## src/rtl/rx_sample_scheduler.sv

```systemverilog
// rx_sample_scheduler
//   Collects one I/Q sample per enabled receiver channel into a one-deep
//   buffer per channel. Once every enabled channel holds a pending sample,
//   it emits the set on a valid/ready stream in ascending channel order.
//   A strobe that lands on a still-pending sample overwrites it and is
//   counted as an overrun.
//
// Ports
//   clock, reset_n        system clock, asynchronous active-low reset
//   rx_enable[NRX]        channel enable mask, latched while idle
//   rx_strobe[NRX]        per-channel sample-valid pulse
//   rx_I/rx_Q[NRX*DW]     channel k sample in bits [k*DW +: DW]
//   out_valid/out_ready   output handshake
//   out_data[2*DW]        {I, Q} of the presented channel
//   out_chan[2]           index of the presented channel
//   out_last              presented channel is the last of the set
//   overrun, overrun_count  sticky flag and saturating overwrite count
//   overrun_clr           synchronous clear of the overrun status
module rx_sample_scheduler #(
    parameter int NRX = 2,
    parameter int DW  = 24
) (
    input  logic              clock,
    input  logic              reset_n,
    input  logic [NRX-1:0]    rx_enable,
    input  logic [NRX-1:0]    rx_strobe,
    input  logic [NRX*DW-1:0] rx_I,
    input  logic [NRX*DW-1:0] rx_Q,
    output logic              out_valid,
    input  logic              out_ready,
    output logic [2*DW-1:0]   out_data,
    output logic [1:0]        out_chan,
    output logic              out_last,
    output logic              overrun,
    output logic [15:0]       overrun_count,
    input  logic              overrun_clr
);

    typedef enum logic {IDLE = 1'b0, SEND = 1'b1} state_t;

    state_t                 state_q, state_d;
    logic [NRX-1:0]         mask_q;
    logic [NRX-1:0]         pending_q;
    logic [NRX-1:0][DW-1:0] buf_i_q, buf_q_q;

    logic [NRX-1:0]  strobe_acc, handoff_vec, overwrite_vec;
    logic            all_pending, handoff, launch, load_en, mask_load;
    logic [1:0]      first_chan, high_chan, next_chan, load_chan;
    logic [2*DW-1:0] load_data;
    logic [2:0]      overwrite_num;
    logic [16:0]     count_sum;

    // Strobes on channels outside the latched mask are dropped entirely.
    assign strobe_acc    = rx_strobe & mask_q;
    assign all_pending   = (mask_q != '0) && ((pending_q & mask_q) == mask_q);
    assign handoff       = (state_q == SEND) && out_valid && out_ready;
    assign launch        = (state_q == IDLE) && all_pending;
    assign overwrite_vec = strobe_acc & pending_q & ~handoff_vec;

    // The mask is frozen from the launch edge until the last handoff, so the
    // set in flight always uses the mask it was launched with. The final
    // handoff edge already picks up the new mask.
    assign mask_load = ((state_q == IDLE) && !launch) || (handoff && out_last);
    assign load_en   = launch || (handoff && !out_last);
    assign load_chan = launch ? first_chan : next_chan;

    // NOTE: every signal assigned in an always_comb gets a default first so
    // no path leaves it unassigned, which would otherwise infer a latch.
    always_comb begin : chan_search
        first_chan  = '0;
        high_chan   = '0;
        next_chan   = '0;
        handoff_vec = '0;
        for (int k = NRX - 1; k >= 0; k--) begin
            if (mask_q[k]) first_chan = 2'(k);
            if (mask_q[k] && (2'(k) > out_chan)) next_chan = 2'(k);
        end
        for (int k = 0; k < NRX; k++) begin
            if (mask_q[k]) high_chan = 2'(k);
            if (handoff && (out_chan == 2'(k))) handoff_vec[k] = 1'b1;
        end
    end

    // A strobe arriving on the very edge a channel is loaded into the output
    // register is forwarded, so the newest sample is always the one emitted.
    always_comb begin : load_mux
        load_data = '0;
        for (int k = 0; k < NRX; k++) begin
            if (load_chan == 2'(k)) begin
                load_data = strobe_acc[k] ? {rx_I[k*DW +: DW], rx_Q[k*DW +: DW]}
                                          : {buf_i_q[k], buf_q_q[k]};
            end
        end
    end

    always_comb begin : overwrite_sum
        overwrite_num = '0;
        for (int k = 0; k < NRX; k++) begin
            overwrite_num = overwrite_num + 3'(overwrite_vec[k]);
        end
        count_sum = {1'b0, overrun_count} + 17'(overwrite_num);
    end

    always_comb begin : fsm_next
        state_d = state_q;
        case (state_q)
            IDLE: if (launch) state_d = SEND;
            SEND: if (handoff && out_last) state_d = IDLE;
        endcase
    end

    // NOTE: sequential state uses non-blocking assignments so every register
    // samples pre-edge values regardless of statement order.
    always_ff @(posedge clock or negedge reset_n) begin : core_regs
        if (!reset_n) begin
            state_q   <= IDLE;
            mask_q    <= '0;
            pending_q <= '0;
            // NOTE: the sample buffers are small register arrays with a
            // defined reset value, so they are reset with everything else.
            buf_i_q   <= '0;
            buf_q_q   <= '0;
            out_valid <= 1'b0;
            out_data  <= '0;
            out_chan  <= '0;
            out_last  <= 1'b0;
        end else begin
            state_q   <= state_d;
            out_valid <= (state_d == SEND);
            if (mask_load) mask_q <= rx_enable;
            // A handoff clears pending unless a fresh strobe refills it;
            // channels dropped from the mask lose any stale pending bit.
            pending_q <= strobe_acc | (pending_q & mask_q & ~handoff_vec);
            for (int k = 0; k < NRX; k++) begin
                if (strobe_acc[k]) begin
                    buf_i_q[k] <= rx_I[k*DW +: DW];
                    buf_q_q[k] <= rx_Q[k*DW +: DW];
                end
            end
            if (load_en) begin
                out_data <= load_data;
                out_chan <= load_chan;
                out_last <= (load_chan == high_chan);
            end
        end
    end

    // Clear wins over a same-cycle overwrite.
    always_ff @(posedge clock or negedge reset_n) begin : overrun_regs
        if (!reset_n) begin
            overrun       <= 1'b0;
            overrun_count <= '0;
        end else if (overrun_clr) begin
            overrun       <= 1'b0;
            overrun_count <= '0;
        end else if (overwrite_vec != '0) begin
            overrun       <= 1'b1;
            overrun_count <= count_sum[16] ? 16'hFFFF : count_sum[15:0];
        end
    end

endmodule

```

## config.mk

```make
export PLATFORM = ihp-sg13g2
export DESIGN_NAME = rx_sample_scheduler
export DESIGN_NICKNAME = d
export VERILOG_FILES = /design/src/rtl/rx_sample_scheduler.sv
export SDC_FILE = /design/constraint.sdc
export NUM_CORES = 1
export LEC_CHECK = 0
export ABC_AREA = 1
export BUFFER_PORTS_ARGS = -buffer_cell sg13g2_buf_2
export CORE_MARGIN = 20
export CORE_UTILIZATION = 59
export DETAILED_ROUTE_END_ITERATION = 12
export HOLD_SLACK_MARGIN = 0.1
export PLACE_DENSITY_LB_ADDON = 0.1
export SYNTH_ARGS = -nofsm -noshare
export SYNTH_HDL_FRONTEND = slang
export SYNTH_SLANG_ARGS = --single-unit
```

## constraint.sdc

```tcl
create_clock -name clock -period 5.8 [get_ports clock]
set_input_delay 0.58 -clock clock [delete_from_list [all_inputs] [get_ports clock]]
set_output_delay 0.58 -clock clock [all_outputs]
set_load 0.01 [all_outputs]
```

== Yosys cells after proc, flatten, opt, wreduce, memory -nomap -nowiden ==
Index checks and enable logic that the tools add are counted.

* Bits in registers: 169
* Bits in latches: 0
* Bits in writable memories: 0
* ROM bits: 0
* Output and inout bits: 69
* Memories: 0

* Add/subtract/negate cells: 2
* $mul: 0
* Divide/modulo/power cells: 0
* Magnitude comparators: 1
* Equal/unequal tests: 4
* Shift-type cells: 0
* Muxes and demuxes: 18
* Bitwise operators: 8
* Reduce and logical (&&, ||, !) cells: 18

{| class="wikitable"
|+ Operators with widths
! cell !! number
|-
| 48-bit two-way mux || 4
|-
| 16-bit two-way mux || 3
|-
| 16-bit by 2-bit adder with 17-bit output || 1
|-
| 2-bit bitwise AND || 5
|-
| 1-bit logical AND || 9
|-
| 1-bit two-way mux || 8
|-
| 2-bit nonzero test || 3
|-
| 2-bit by 1-bit equality test with 1-bit output, second input constant || 2
|-
| 2-bit equality test || 2
|-
| 2-bit zero test || 2
|-
| 2-bit two-way mux || 2
|-
| 1-bit by 1-bit adder with 2-bit output || 1
|-
| 1-bit by 2-bit greater-than comparator with 1-bit output, first input constant || 1
|-
| 1-bit zero test || 2
|-
| 1-bit logical OR || 2
|-
| 2-bit inverter || 1
|-
| 2-bit OR || 1
|-
| 1-bit case mux with 2 select lines || 1
|-
| 1-bit inverter || 1
|}

== Depth between registers and ports, before layout ==
Gate-level depths: netlist (run 1).

* Word-level depth: 10
* Depth in mapped cells: 16
* Depth with buffers taken out: 15

== Worst setup path after synthesis (run 1) ==
Ideal clock, no wire load.

* Kind: input port to flip-flop
* Start point: input port out_ready
* End point: register overrun_count[10]
* Library setup time: 128 ps
* Data arrival time: 2,058 ps
* Data required time: 5,672 ps
* Setup slack: 3,614 ps
* Stages on the path: 14
* Path through: nand2_1 -> nor2_1 -> nor3_2 -> a21oi_2 -> nor3_2 -> nand4_1 -> nor3_2 -> nand4_1 -> buf_4 -> nor3_2 -> nand4_1 -> buf_4 -> buf_16 -> a21oi_2

* Word-level cells in the longest chain between the ends: 10

{| class="wikitable"
|+ RTL lines
! what !! RTL line !! source
|-
| from (decl) || 30 || <nowiki>input logic out_ready,</nowiki>
|-
| 1-bit logical AND * || 56 || <nowiki>assign handoff = (state_q == SEND) && out_valid && out_ready;</nowiki>
|-
| 1-bit logical AND || 80 || <nowiki>if (handoff && (out_chan == 2'(k))) handoff_vec[k] = 1'b1;</nowiki>
|-
| 1-bit two-way mux || 80 ||
|-
| 2-bit inverter * || 58 || <nowiki>assign overwrite_vec = strobe_acc & pending_q & ~handoff_vec;</nowiki>
|-
| 2-bit bitwise AND * || 58 ||
|-
| 1-bit by 1-bit adder with 2-bit output || 99 || <nowiki>overwrite_num = overwrite_num + 3'(overwrite_vec[k]);</nowiki>
|-
| 16-bit by 2-bit adder with 17-bit output || 101 || <nowiki>count_sum = {1'b0, overrun_count} + 17'(overwrite_num);</nowiki>
|-
| 16-bit two-way mux || 158 || <nowiki>overrun_count <= count_sum[16] ? 16'hFFFF : count_sum[15:0];</nowiki>
|-
| 16-bit two-way mux || 156 || <nowiki>end else if (overwrite_vec != '0) begin</nowiki>
|-
| 16-bit two-way mux || 153 || <nowiki>end else if (overrun_clr) begin</nowiki>
|-
| to (signal assigned) || 158 ||
|-
| to (decl) || 35 || <nowiki>output logic [15:0] overrun_count,</nowiki>
|}

Every way passes the cells marked *; elsewhere a longest branch is shown, timed or not. The select of a mux whose other input is x is not followed.
A chain may end at the register's enable or synchronous reset.

== Worst setup path in the final report (run 1) ==
* Start point: register mask_q[0]
* End point: register overrun_count[4]

* Word-level cells in the longest chain between the ends: 8

{| class="wikitable"
|+ RTL lines
! what !! RTL line !! source
|-
| from (decl) || 42 || <nowiki>logic [NRX-1:0] mask_q;</nowiki>
|-
| from (signal assigned) || 130 || <nowiki>if (mask_load) mask_q <= rx_enable;</nowiki>
|-
| 2-bit bitwise AND * || 54 || <nowiki>assign strobe_acc = rx_strobe & mask_q;</nowiki>
|-
| 2-bit bitwise AND * (2 in a row) || 58 ||
|-
| 1-bit by 1-bit adder with 2-bit output || 99 ||
|-
| 16-bit by 2-bit adder with 17-bit output || 101 ||
|-
| 16-bit two-way mux || 158 ||
|-
| 16-bit two-way mux || 156 ||
|-
| 16-bit two-way mux || 153 ||
|}

Marked as above.

==> results of run 1 <==
cells in the mapped netlist:
library cell / count
buf_1: 46
nor2b_2: 1
buf_4: 2
a21oi_1: 53
nand2_1: 21
inv_2: 1
a21oi_2: 11
buf_16: 1
nand4_1: 3
nand2_2: 2
inv_1: 121
xnor2_1: 8
o21ai_1: 154
nand2b_1: 101
nor2b_1: 2
nor2_2: 1
tielo: 1
nor3_2: 4
nor3_1: 1
nor2_1: 91
mux2_2: 1
a22oi_1: 1
dfrbpq_1: 168
or3_2: 1
nand3_1: 10
critical path, cell delays in order (launching register included):
cell and delay, ps:
dfrbpq_1 230, nand2_2 80, inv_2 40, nand3_1 180
nor2_2 120, a21oi_2 70, nor3_2 130, nand4_1 260
nor3_2 220, nand4_1 340, nor3_2 160, nand4_1 470
buf_1 280, a21oi_2 90
path summary, 6_finish.rpt:
| check | from | to | slack [ps] | cells after the start |
|---|---|---|---|---|
| min in group asynchronous | reset_n | overrun_count[10] | 430 | 1 |
| hold reg to reg | out_data[10] | out_data[10] | 300 | 2 |
| setup reg to reg | mask_q[0] | overrun_count[4] | 2980 | 13 |
| hold / removal | out_data[10] | out_data[10] | 300 | 2 |
| max in group asynchronous | reset_n | out_data[41] | 4230 | 6 |
| setup / recovery | mask_q[0] | overrun_count[4] | 2980 | 13 |
flip-flops by register name, summed over array words and instances (netlist names):
| signal | count |
|---|---|
| buf_q_q | 48 |
| pending_q | 2 |
| buf_i_q | 48 |
| overrun | 1 |
| out_last | 1 |
| overrun_count | 16 |
| state_q | 1 |
| mask_q | 2 |
| out_data | 48 |
| out_chan | 1 |
layout make-up:
class	count	area, µm²	area share
Timing Repair Buffer	259	2190	0.130
Clock inverter	8	43.5	0.00259
Tie cell	1	7.26	0.000431
Multi-Input combinational cell	466	4190	0.249
Sequential cell	168	8230	0.489
Inverter	122	666	0.0396
Clock buffer	49	1500	0.0894
power groups by stage:
| stage | Clock (mW) | Sequential, mW | Combinational, mW |
|---|---|---|---|
| after floorplan | 0 | 2.37 | 0.742 |
| after global placement | 0 | 2.36 | 1.13 |
| after detailed placement | 0 | 2.37 | 1.18 |
| after CTS | 1.20 | 2.36 | 1.20 |
| after global routing | 1.25 | 2.39 | 1.35 |
| final | 1.19 | 2.36 | 1.20 |
routing by layer:
layer   global-route usage  vias to the layer above  wire length (µm)
Metal4                   0                        0               523
Metal5                   0                        -                 0
Metal2               0.262                     2683             15100
Metal3               0.147                       92             11300
Metal1                   -                     3211                 -
per-stage QoR:
step                total power [mW]  hold slack, ps
detailed placement              3.55             293
global route                    4.99             319
CTS                             4.76             299
global placement                3.49             289
floorplan                       3.11             300
finish                          4.75             300
cell families (layout without fill, tap and decap cells):
family,Yosys count,count (layout)
and+or+nand+nor,238,238
AOI/OAI and AO/OA,219,219
buffers and inverters,171,438
DFF,168,168
xor gates and xnor gates,8,8
other,1,1
muxes,1,1
==> impl_metrics.yaml, run 1 <==
cells_and_area:
  final_common_cell: "buf_2"
  finish.utilization: 0.757
  nNetsFinal: 1171
  antenna_cells: 0
  drive_gt1_frac: 0.226
  final_area_mm2: 0.0168
  fillers: 983
  area_growth_pct: 24.7
  fin_cells: 1073
  final_cell_mix: "buf_2, dfrbpq_1, o21ai_1, inv_1, nand2b_1"
clocking:
  cts_resized: 0
  cts-root-to-sink-buffers: 3
  clk_latency_ps: 380
  cts_tree: "built"
  root_buffer: "buf_8"
  cts_buffers: 49
  htree_levels: 5
  post_cts.repair.setup_buffers: 0
  clk_pin_slew_ps: 30
  cts.sinks: 168
  holdBufCountCts: 0
yosys:
  synth_compound_area_frac: 0.152
  synth_area_per_cell_um2: 16.8
  synth_xor_area_frac: 0.00860
  synthSimpleGateAreaFrac: 0.149
  synth_top_area_frac: 0.610
  synth_top_area_cell: "dfrbpq_1"
  yosysUniqueCellTypes: 25
  ys_seq_area_frac: 0.610
  synth_mux_area_frac: 0.00148
  yosys_warnings: 1
  synthTopCellsByArea: "dfrbpq_1, o21ai_1, nand2b_1, nor2_1, inv_1"
  synth_nets: 910
  syn_area_mm2: 0.0135
  syn_inst: 806
  synth_comb_area_leader: "compound AO/OA/AOI/OAI gates"
  ys_ff_latch: 168
die:
  coreArea_mm2: 0.0222
  io_pins: 173
  design.die.area_mm2: 0.0366
  rows: 39
  start_util: 0.608
  nWellTaps: 0
  chipHeight_um: 191
  fp.dieW_um: 191
route:
  vias_per_cell: 5.58
  final_antenna_net_count: 0
  firstDrtPassIters: 4
  wl_per_cell_um: 25.2
  drt_wl_total_um: 27000
  vias: 5986
  drtIter0Drc: 311
  drc: 0
timing:
  tns_ps: 0
  fin_skew_ps: 14.8
  fin_crit_ps: 2820
  fin_crit_sh: 0.487
  finalHoldViolCount: 0
  finalSetupViolCount: 0
  rsz0062_at_grt: "no"
  fmax_mhz: 354
  maxSlewHeadroom: 0.794
  tightestPinTransition_ps: 517
  timing.final.ws_setup_ps: 2980
  drv_fanout: 1
  slew_viol_final: 0
place:
  placed_cells: 1016
  numPortBuffers: 171
  place_ws_ps: 2710
  placed_area_mm2: 0.0153
  gp_congestion: 0.568
  hpwl_um: 20400
grt:
  grtUsageTotal: 0.0989
  grt_max_degree: 17
  grt_pass1_wl_um: 41600
  antenna_found_initial: 0
  grt_pass1_vias: 6193
  gr-total-overflow: 0
outcome:
  violations: "max-fanout violations"
  status: "finished with violations"
worst_setup_path:
  path_class: "flip-flop to flip-flop"
  startpoint_type: "flip-flop"
  cp.arrival_ps: 3060
  cp_max_fo: 8
  cp.required_ps: 6040
  crit_path_end_kind: "flip-flop"
power:
  vdd_drop_max_uv: 5140
  p_leak_nw: 459
  combPwrFrac: 0.252
  internal_power_mw: 3.53
  clkPwrFrac: 0.251
  p_per_area_mw_per_mm2: 282
  switchingPower_mw: 1.21
  pwr-share-seq: 0.497
  swShare: 0.256
run:
  drv_cap: 0
hold_path:
  min_path_type: "flip-flop to flip-flop"
Note: power is estimated with default switching activity, not from simulation.
==> run 2, diff against run 1 <==
ABC_AREA = 0   (was 1)
CORE_UTILIZATION = 54   (was 59)
clock period = 2.9 ns   (was 5.8 ns; I/O delays follow)
==> run 2 against run 1 <==
Clock skew is 8.3 ps lower. Sequential power is 110% higher. Highest routed layer unchanged. Clock power is 100% higher. Sequential cell count stayed put. Synthesized cell count is 36% lower. Final cell count is 28% lower. Setup slack worse by 2100 ps. Power is 110% higher. Register-to-register slack worse by 2000 ps. The flow still finishes with violations (max-fanout violations). Synthesized area is 2.1% lower. Hold slack worse by 170 ps. Routed wire length is 4.4% lower.
==> impl_metrics.yaml, run 2 <==
outcome:
  status: "finished with violations"
  violations: "max-fanout violations"
cells_and_area:
  final_area_mm2: 0.0165
  final_common_cell: "mux2_1"
  final_cell_mix: "mux2_1, buf_2, dfrbpq_1, buf_1, buf_8"
  nNetsFinal: 866
  area_growth_pct: 24.5
  antenna_cells: 0
  drive_gt1_frac: 0.294
  top_regs: "buf_i_q: 48 flops, buf_q_q: 48 flops, out_data: 48 flops"
route:
  final_antenna_net_count: 0
  vias: 4766
  vias_per_cell: 6.21
  drtIter0Drc: 186
  drt_wl_total_um: 25800
  wl_per_cell_um: 33.6
  firstDrtPassIters: 4
  drc: 0
clocking:
  htree_levels: 5
  cts_buffers: 49
  cts.sinks: 168
  clk_pin_slew_ps: 30
  cts_tree: "built"
  root_buffer: "buf_8"
  clk_latency_ps: 370
  post_cts.repair.setup_buffers: 0
  cts-root-to-sink-buffers: 3
die:
  io_pins: 173
  coreArea_mm2: 0.0236
  chipHeight_um: 196
  design.die.area_mm2: 0.0386
  start_util: 0.561
  rows: 40
  fp.dieW_um: 196
  nWellTaps: 0
hold_path:
  min_path_type: "primary input to flip-flop"
  holdCritStartpoint: "rx_I[4]"
  hold-path-endpoint: "buf_i_q[4]"
  hold_depth: 2
run:
  drv_cap: 0
worst_setup_path:
  path_class: "primary input to flip-flop"
  cp.arrival_ps: 2210
  cp.required_ps: 3110
  r2r_end: "overrun_count[11]"
  reg2regPathDepth: 7
  cp_max_fo: 8
  startpoint_type: "primary input"
  reg2reg_from: "mask_q[1]"
  regToRegSetupSlack_ps: 990
  crit_path_end_kind: "flip-flop"
yosys:
  yosysUniqueCellTypes: 27
  ys_seq_area_frac: 0.622
  synth_top_area_cell: "dfrbpq_1"
  synth_flop_cell: "dfrbpq_1"
  synthMostInstantiatedCell: "mux2_1"
  synth_common_cells: "mux2_1, dfrbpq_1, buf_2"
  synth_top_area_frac: 0.622
  syn_inst: 512
  syn_area_mm2: 0.0132
  yosys_warnings: 1
  ys_ff_latch: 168
  synthTopCellsByArea: "dfrbpq_1, mux2_1, buf_2, a21oi_1, and3_1"
  synth_nets: 616
  synth_area_per_cell_um2: 25.8
timing:
  finalHoldViolCount: 0
  fin_skew_ps: 6.42
  drv_fanout: 1
  timing.final.ws_setup_ps: 900
  fin_crit_ps: 2000
  finalSetupViolCount: 0
  tightestPinTransition_ps: 427
  whs_ps: 130
  tns_ps: 0
  fmax_mhz: 500
  fin_crit_sh: 0.690
  rsz0062_at_grt: "no"
  slew_viol_final: 0
  maxSlewHeadroom: 0.830
place:
  numPortBuffers: 171
  placed_area_mm2: 0.0149
  place_ws_ps: 892
  gp_congestion: 0.571
  hpwl_um: 20000
grt:
  antenna_found_initial: 0
  grtUsageTotal: 0.0892
  gr-total-overflow: 0
  grt_pass1_wl_um: 39200
  grt_max_degree: 17
  grt_pass1_vias: 5366
power:
  p_per_area_mw_per_mm2: 600
  vdd_drop_max_uv: 3090
  p_leak_nw: 591
  finalPower_mw: 9.88
## run 2: cell count changes after synthesis, moves of 37 or more
| cell | change |
|---|---|
| nor2_1 | -83 |
| o21ai_1 | -148 |
| a21oi_1 | -37 |
| mux2_1 | +194 |
| nand2b_1 | -99 |
| inv_1 | -111 |
## run 2: repair_timing
action | in CTS | in global routing
gates resized for setup | 0 | 0
hold endpoints to repair | 3 | 1
endpoints found under the setup margin | 0 | 0
hold buffers | 3 | 1
## run 2: worst max-delay path by stage
stage,start,end,cells past startpoint
2_1_floorplan,rx_strobe[1],overrun_count[8],8
3_3_place_gp,rx_strobe[1],overrun_count[11],8
3_5_place_dp,rx_strobe[1],overrun_count[11],8
4_1_cts,rx_strobe[1],overrun_count[11],9
5_1_grt,rx_strobe[1],overrun_count[11],9
6_report,rx_strobe[1],overrun_count[11],9
## run 2: routing by layer
metal,track usage,vias to the layer above,routed length [µm]
Metal1,-,2485,-
Metal2,0.219,2221,13600
Metal3,0.145,60,11800
Metal4,0,0,363
Metal5,0,-,0
## run 2: per-stage QoR
stage / std cells / util
floorplan: 512 / -
finish: 768 / 0.698
CTS: 767 / 0.697
global route: 768 / 0.698
detailed placement: 707 / 0.630
global placement: 707 / 0.630
## run 2: area by class of cell
cell class | instances | area (µm²)
Clock buffer | 49 | 1500
Timing Repair Buffer | 235 | 2060
Inverter | 10 | 54.4
Fill cell | 975 | 7120
Clock inverter | 8 | 43.5
Tie cell | 1 | 7.26
Sequential cell | 168 | 8230
Multi-Input combinational cell | 297 | 4570
## run 2: where the power goes
group | total [mW] | switching (mW) | internal [mW]
registers | 4.91 | 0.283 | 4.63
logic | 2.59 | 1.04 | 1.55
clock network | 2.38 | 0.736 | 1.64
total | 9.88 | 2.05 | 7.83
## run 2: cells by family (layout without fill, tap and decap cells)
family	after synthesis	count (layout)	synth area share
muxes	194	194	0.266
DFF	168	168	0.622
and+or+nand+nor	72	72	0.0552
buffers and inverters	46	302	0.0313
AOI/OAI and AO/OA	31	31	0.0244
other	1	1	0.000549
## run 2: critical path: stages
cell and delay [ps]:
dlygate4sd3_1 350, buf_2 80, and2_1 90, buf_1 180, nand4_1 240, a221oi_1 420, buf_1 240, nand4_1 150
a221oi_1 170
==> run 3, diff against run 2 <==
ABC_AREA = 1   (was 0)
CORE_UTILIZATION = 55   (was 54)
clock period = 1.9 ns   (was 2.9 ns; I/O delays follow)
==> run 3 against run 2 <==
The flow still finishes with violations (max-fanout violations). Die area is 0.19% higher. Clock power is 55% higher. Clock-buffer cell count stayed put. Setup slack worse by 850 ps. Hold slack better by 72 ps. First-iteration DRC count is 76% higher. Register-to-register slack worse by 940 ps. Sequential power is 47% higher. Power is 50% higher. Sequential share of layout area is 6.3 points lower. Combinational power is 53% higher. Via count is 40% higher. Critical endpoint is now overrun_count[9]. Largest cell class unchanged.
==> impl_metrics.yaml, run 3 (same netlist as run 1, synthesis figures left out) <==
clocking:
  clk_pin_slew_ps: 30
  cts.sinks: 168
  root_buffer: "buf_8"
  cts_buffers: 49
  cts-root-to-sink-buffers: 3
  htree_levels: 5
  cts_tree: "built"
  clk_latency_ps: 370
cells_and_area:
  final_cell_mix: "buf_2, dfrbpq_1, o21ai_1, inv_1, buf_1"
  nNetsFinal: 1312
  ff_latch_area_mm2: 0.00823
  top_regs: "buf_i_q: 48 flops, buf_q_q: 48 flops, out_data: 48 flops"
  final_common_cell: "buf_2"
  multi_input_area_mm2: 0.00421
  final_area_mm2: 0.0188
  drive_gt1_frac: 0.217
  fillers: 892
  antenna_cells: 0
  fin_cells: 1214
  area_growth_pct: 39.6
timing:
  finalSetupViolCount: 0
  rsz0062_at_grt: "yes"
  drv_fanout: 1
  tightestPinTransition_ps: 320
  fin_crit_sh: 0.976
  slew_viol_final: 0
  fmax_mhz: 539
  fin_skew_ps: 9.43
  tns_ps: 0
  finalHoldViolCount: 0
  maxSlewHeadroom: 0.872
  fin_crit_ps: 1850
hold_path:
  min_path_type: "primary input to flip-flop"
route:
  wl_per_cell_um: 25.2
  drt_wl_total_um: 30600
  vias: 6687
  final_antenna_net_count: 0
  firstDrtPassIters: 5
  drc: 0
  vias_per_cell: 5.51
  drtIter0Drc: 328
power:
  finalPower_mw: 14.9
  vdd_drop_max_uv: 10600
  p_leak_nw: 481
  p_per_area_mw_per_mm2: 788
run:
  drv_cap: 0
worst_setup_path:
  crit_path_end_kind: "flip-flop"
  critPathTopFamily: "simple AND/OR/NAND/NOR gates"
  worst_path_largest_cell_delay_ps: 180
  cp_slowest_cell: "dfrbpq_1"
  path_class: "flip-flop to flip-flop"
  cp.required_ps: 2140
  startpoint_type: "flip-flop"
  crit_buf_inv: 4
  cp.arrival_ps: 2090
  cp_max_fo: 7
  crit_chain: "nand2_2 -> inv_2 -> nand3_1 -> buf_4 -> nor2_2 -> a21oi_2 -> nor3_2 -> nand4_1 -> nor3_2 -> nand4_1 -> buf_1 -> nor3_2 -> nand4_1 -> buf_4 -> a21oi_2"
outcome:
  status: "finished with violations"
  violations: "max-fanout violations"
grt:
  grtUsageTotal: 0.104
  grt_pass1_wl_um: 46900
  gr-total-overflow: 0
  antenna_found_initial: 0
  grt_pass1_vias: 6840
  grt_max_degree: 17
place:
  placed_cells: 1038
  hpwl_um: 21100
  numPortBuffers: 171
  gp_congestion: 0.557
  placed_area_mm2: 0.0155
die:
  fp.dieW_um: 197
  design.die.area_mm2: 0.0387
  nWellTaps: 0
  chipHeight_um: 197
  start_util: 0.571
  io_pins: 173
  rows: 40
  coreArea_mm2: 0.0237
-- run 3: power breakdown --
part	switching, mW	internal (mW)
clock	1.17	2.51
sequential	0.361	6.85
combinational	2.34	1.62
total	3.87	11.0
-- run 3: path summary, 6_finish.rpt --
kind | startpoint | end | slack, ps | cells after the start
hold reg to reg | out_data[18] | out_data[18] | 310 | 2
setup reg to reg | pending_q[0] | overrun_count[9] | 50 | 15
max in group asynchronous | reset_n | buf_q_q[26] | 780 | 5
hold / removal | rx_strobe[1] | pending_q[1] | 200 | 3
min in group asynchronous | reset_n | overrun_count[14] | 440 | 2
setup / recovery | pending_q[0] | overrun_count[9] | 50 | 15
-- run 3: through the flow --
step | utilization | hold slack [ps] | worst slack [ps]
floorplan | - | 287 | 36.2
global placement | 0.653 | 289 | 54.7
detailed placement | 0.653 | 291 | -82.7
CTS | 0.792 | 151 | -1.97
global route | 0.797 | 197 | -70.8
finish | 0.797 | 202 | 45.3
-- run 3: layout make-up --
| class | count | area share |
|---|---|---|
| flip-flops and latches | 168 | 0.437 |
| inverters | 122 | 0.0354 |
| tie cells | 1 | 0.000385 |
| clock buffers | 49 | 0.0798 |
| clock inverters | 8 | 0.00231 |
| repair buffers | 400 | 0.222 |
| multi-input cells | 466 | 0.224 |
-- run 3: timing repair --
item                                   in CTS  in global routing
gates resized for setup                     7                  5
hold buffers                              102                  0
setup buffers                               5                 12
setup endpoints to repair                  14                 16
pin swaps                                   7                  9
endpoints found under the hold margin     104                  0
-- run 3: worst min-delay path, cell delays in order --
cell     delay, ps
buf_2           60
nand2_1        190
o21ai_1         90
-- run 3: routing by layer --
metal	wire (µm)	track usage
Metal5	0	0
Metal4	785	0.00183
Metal3	12500	0.149
Metal2	17300	0.282
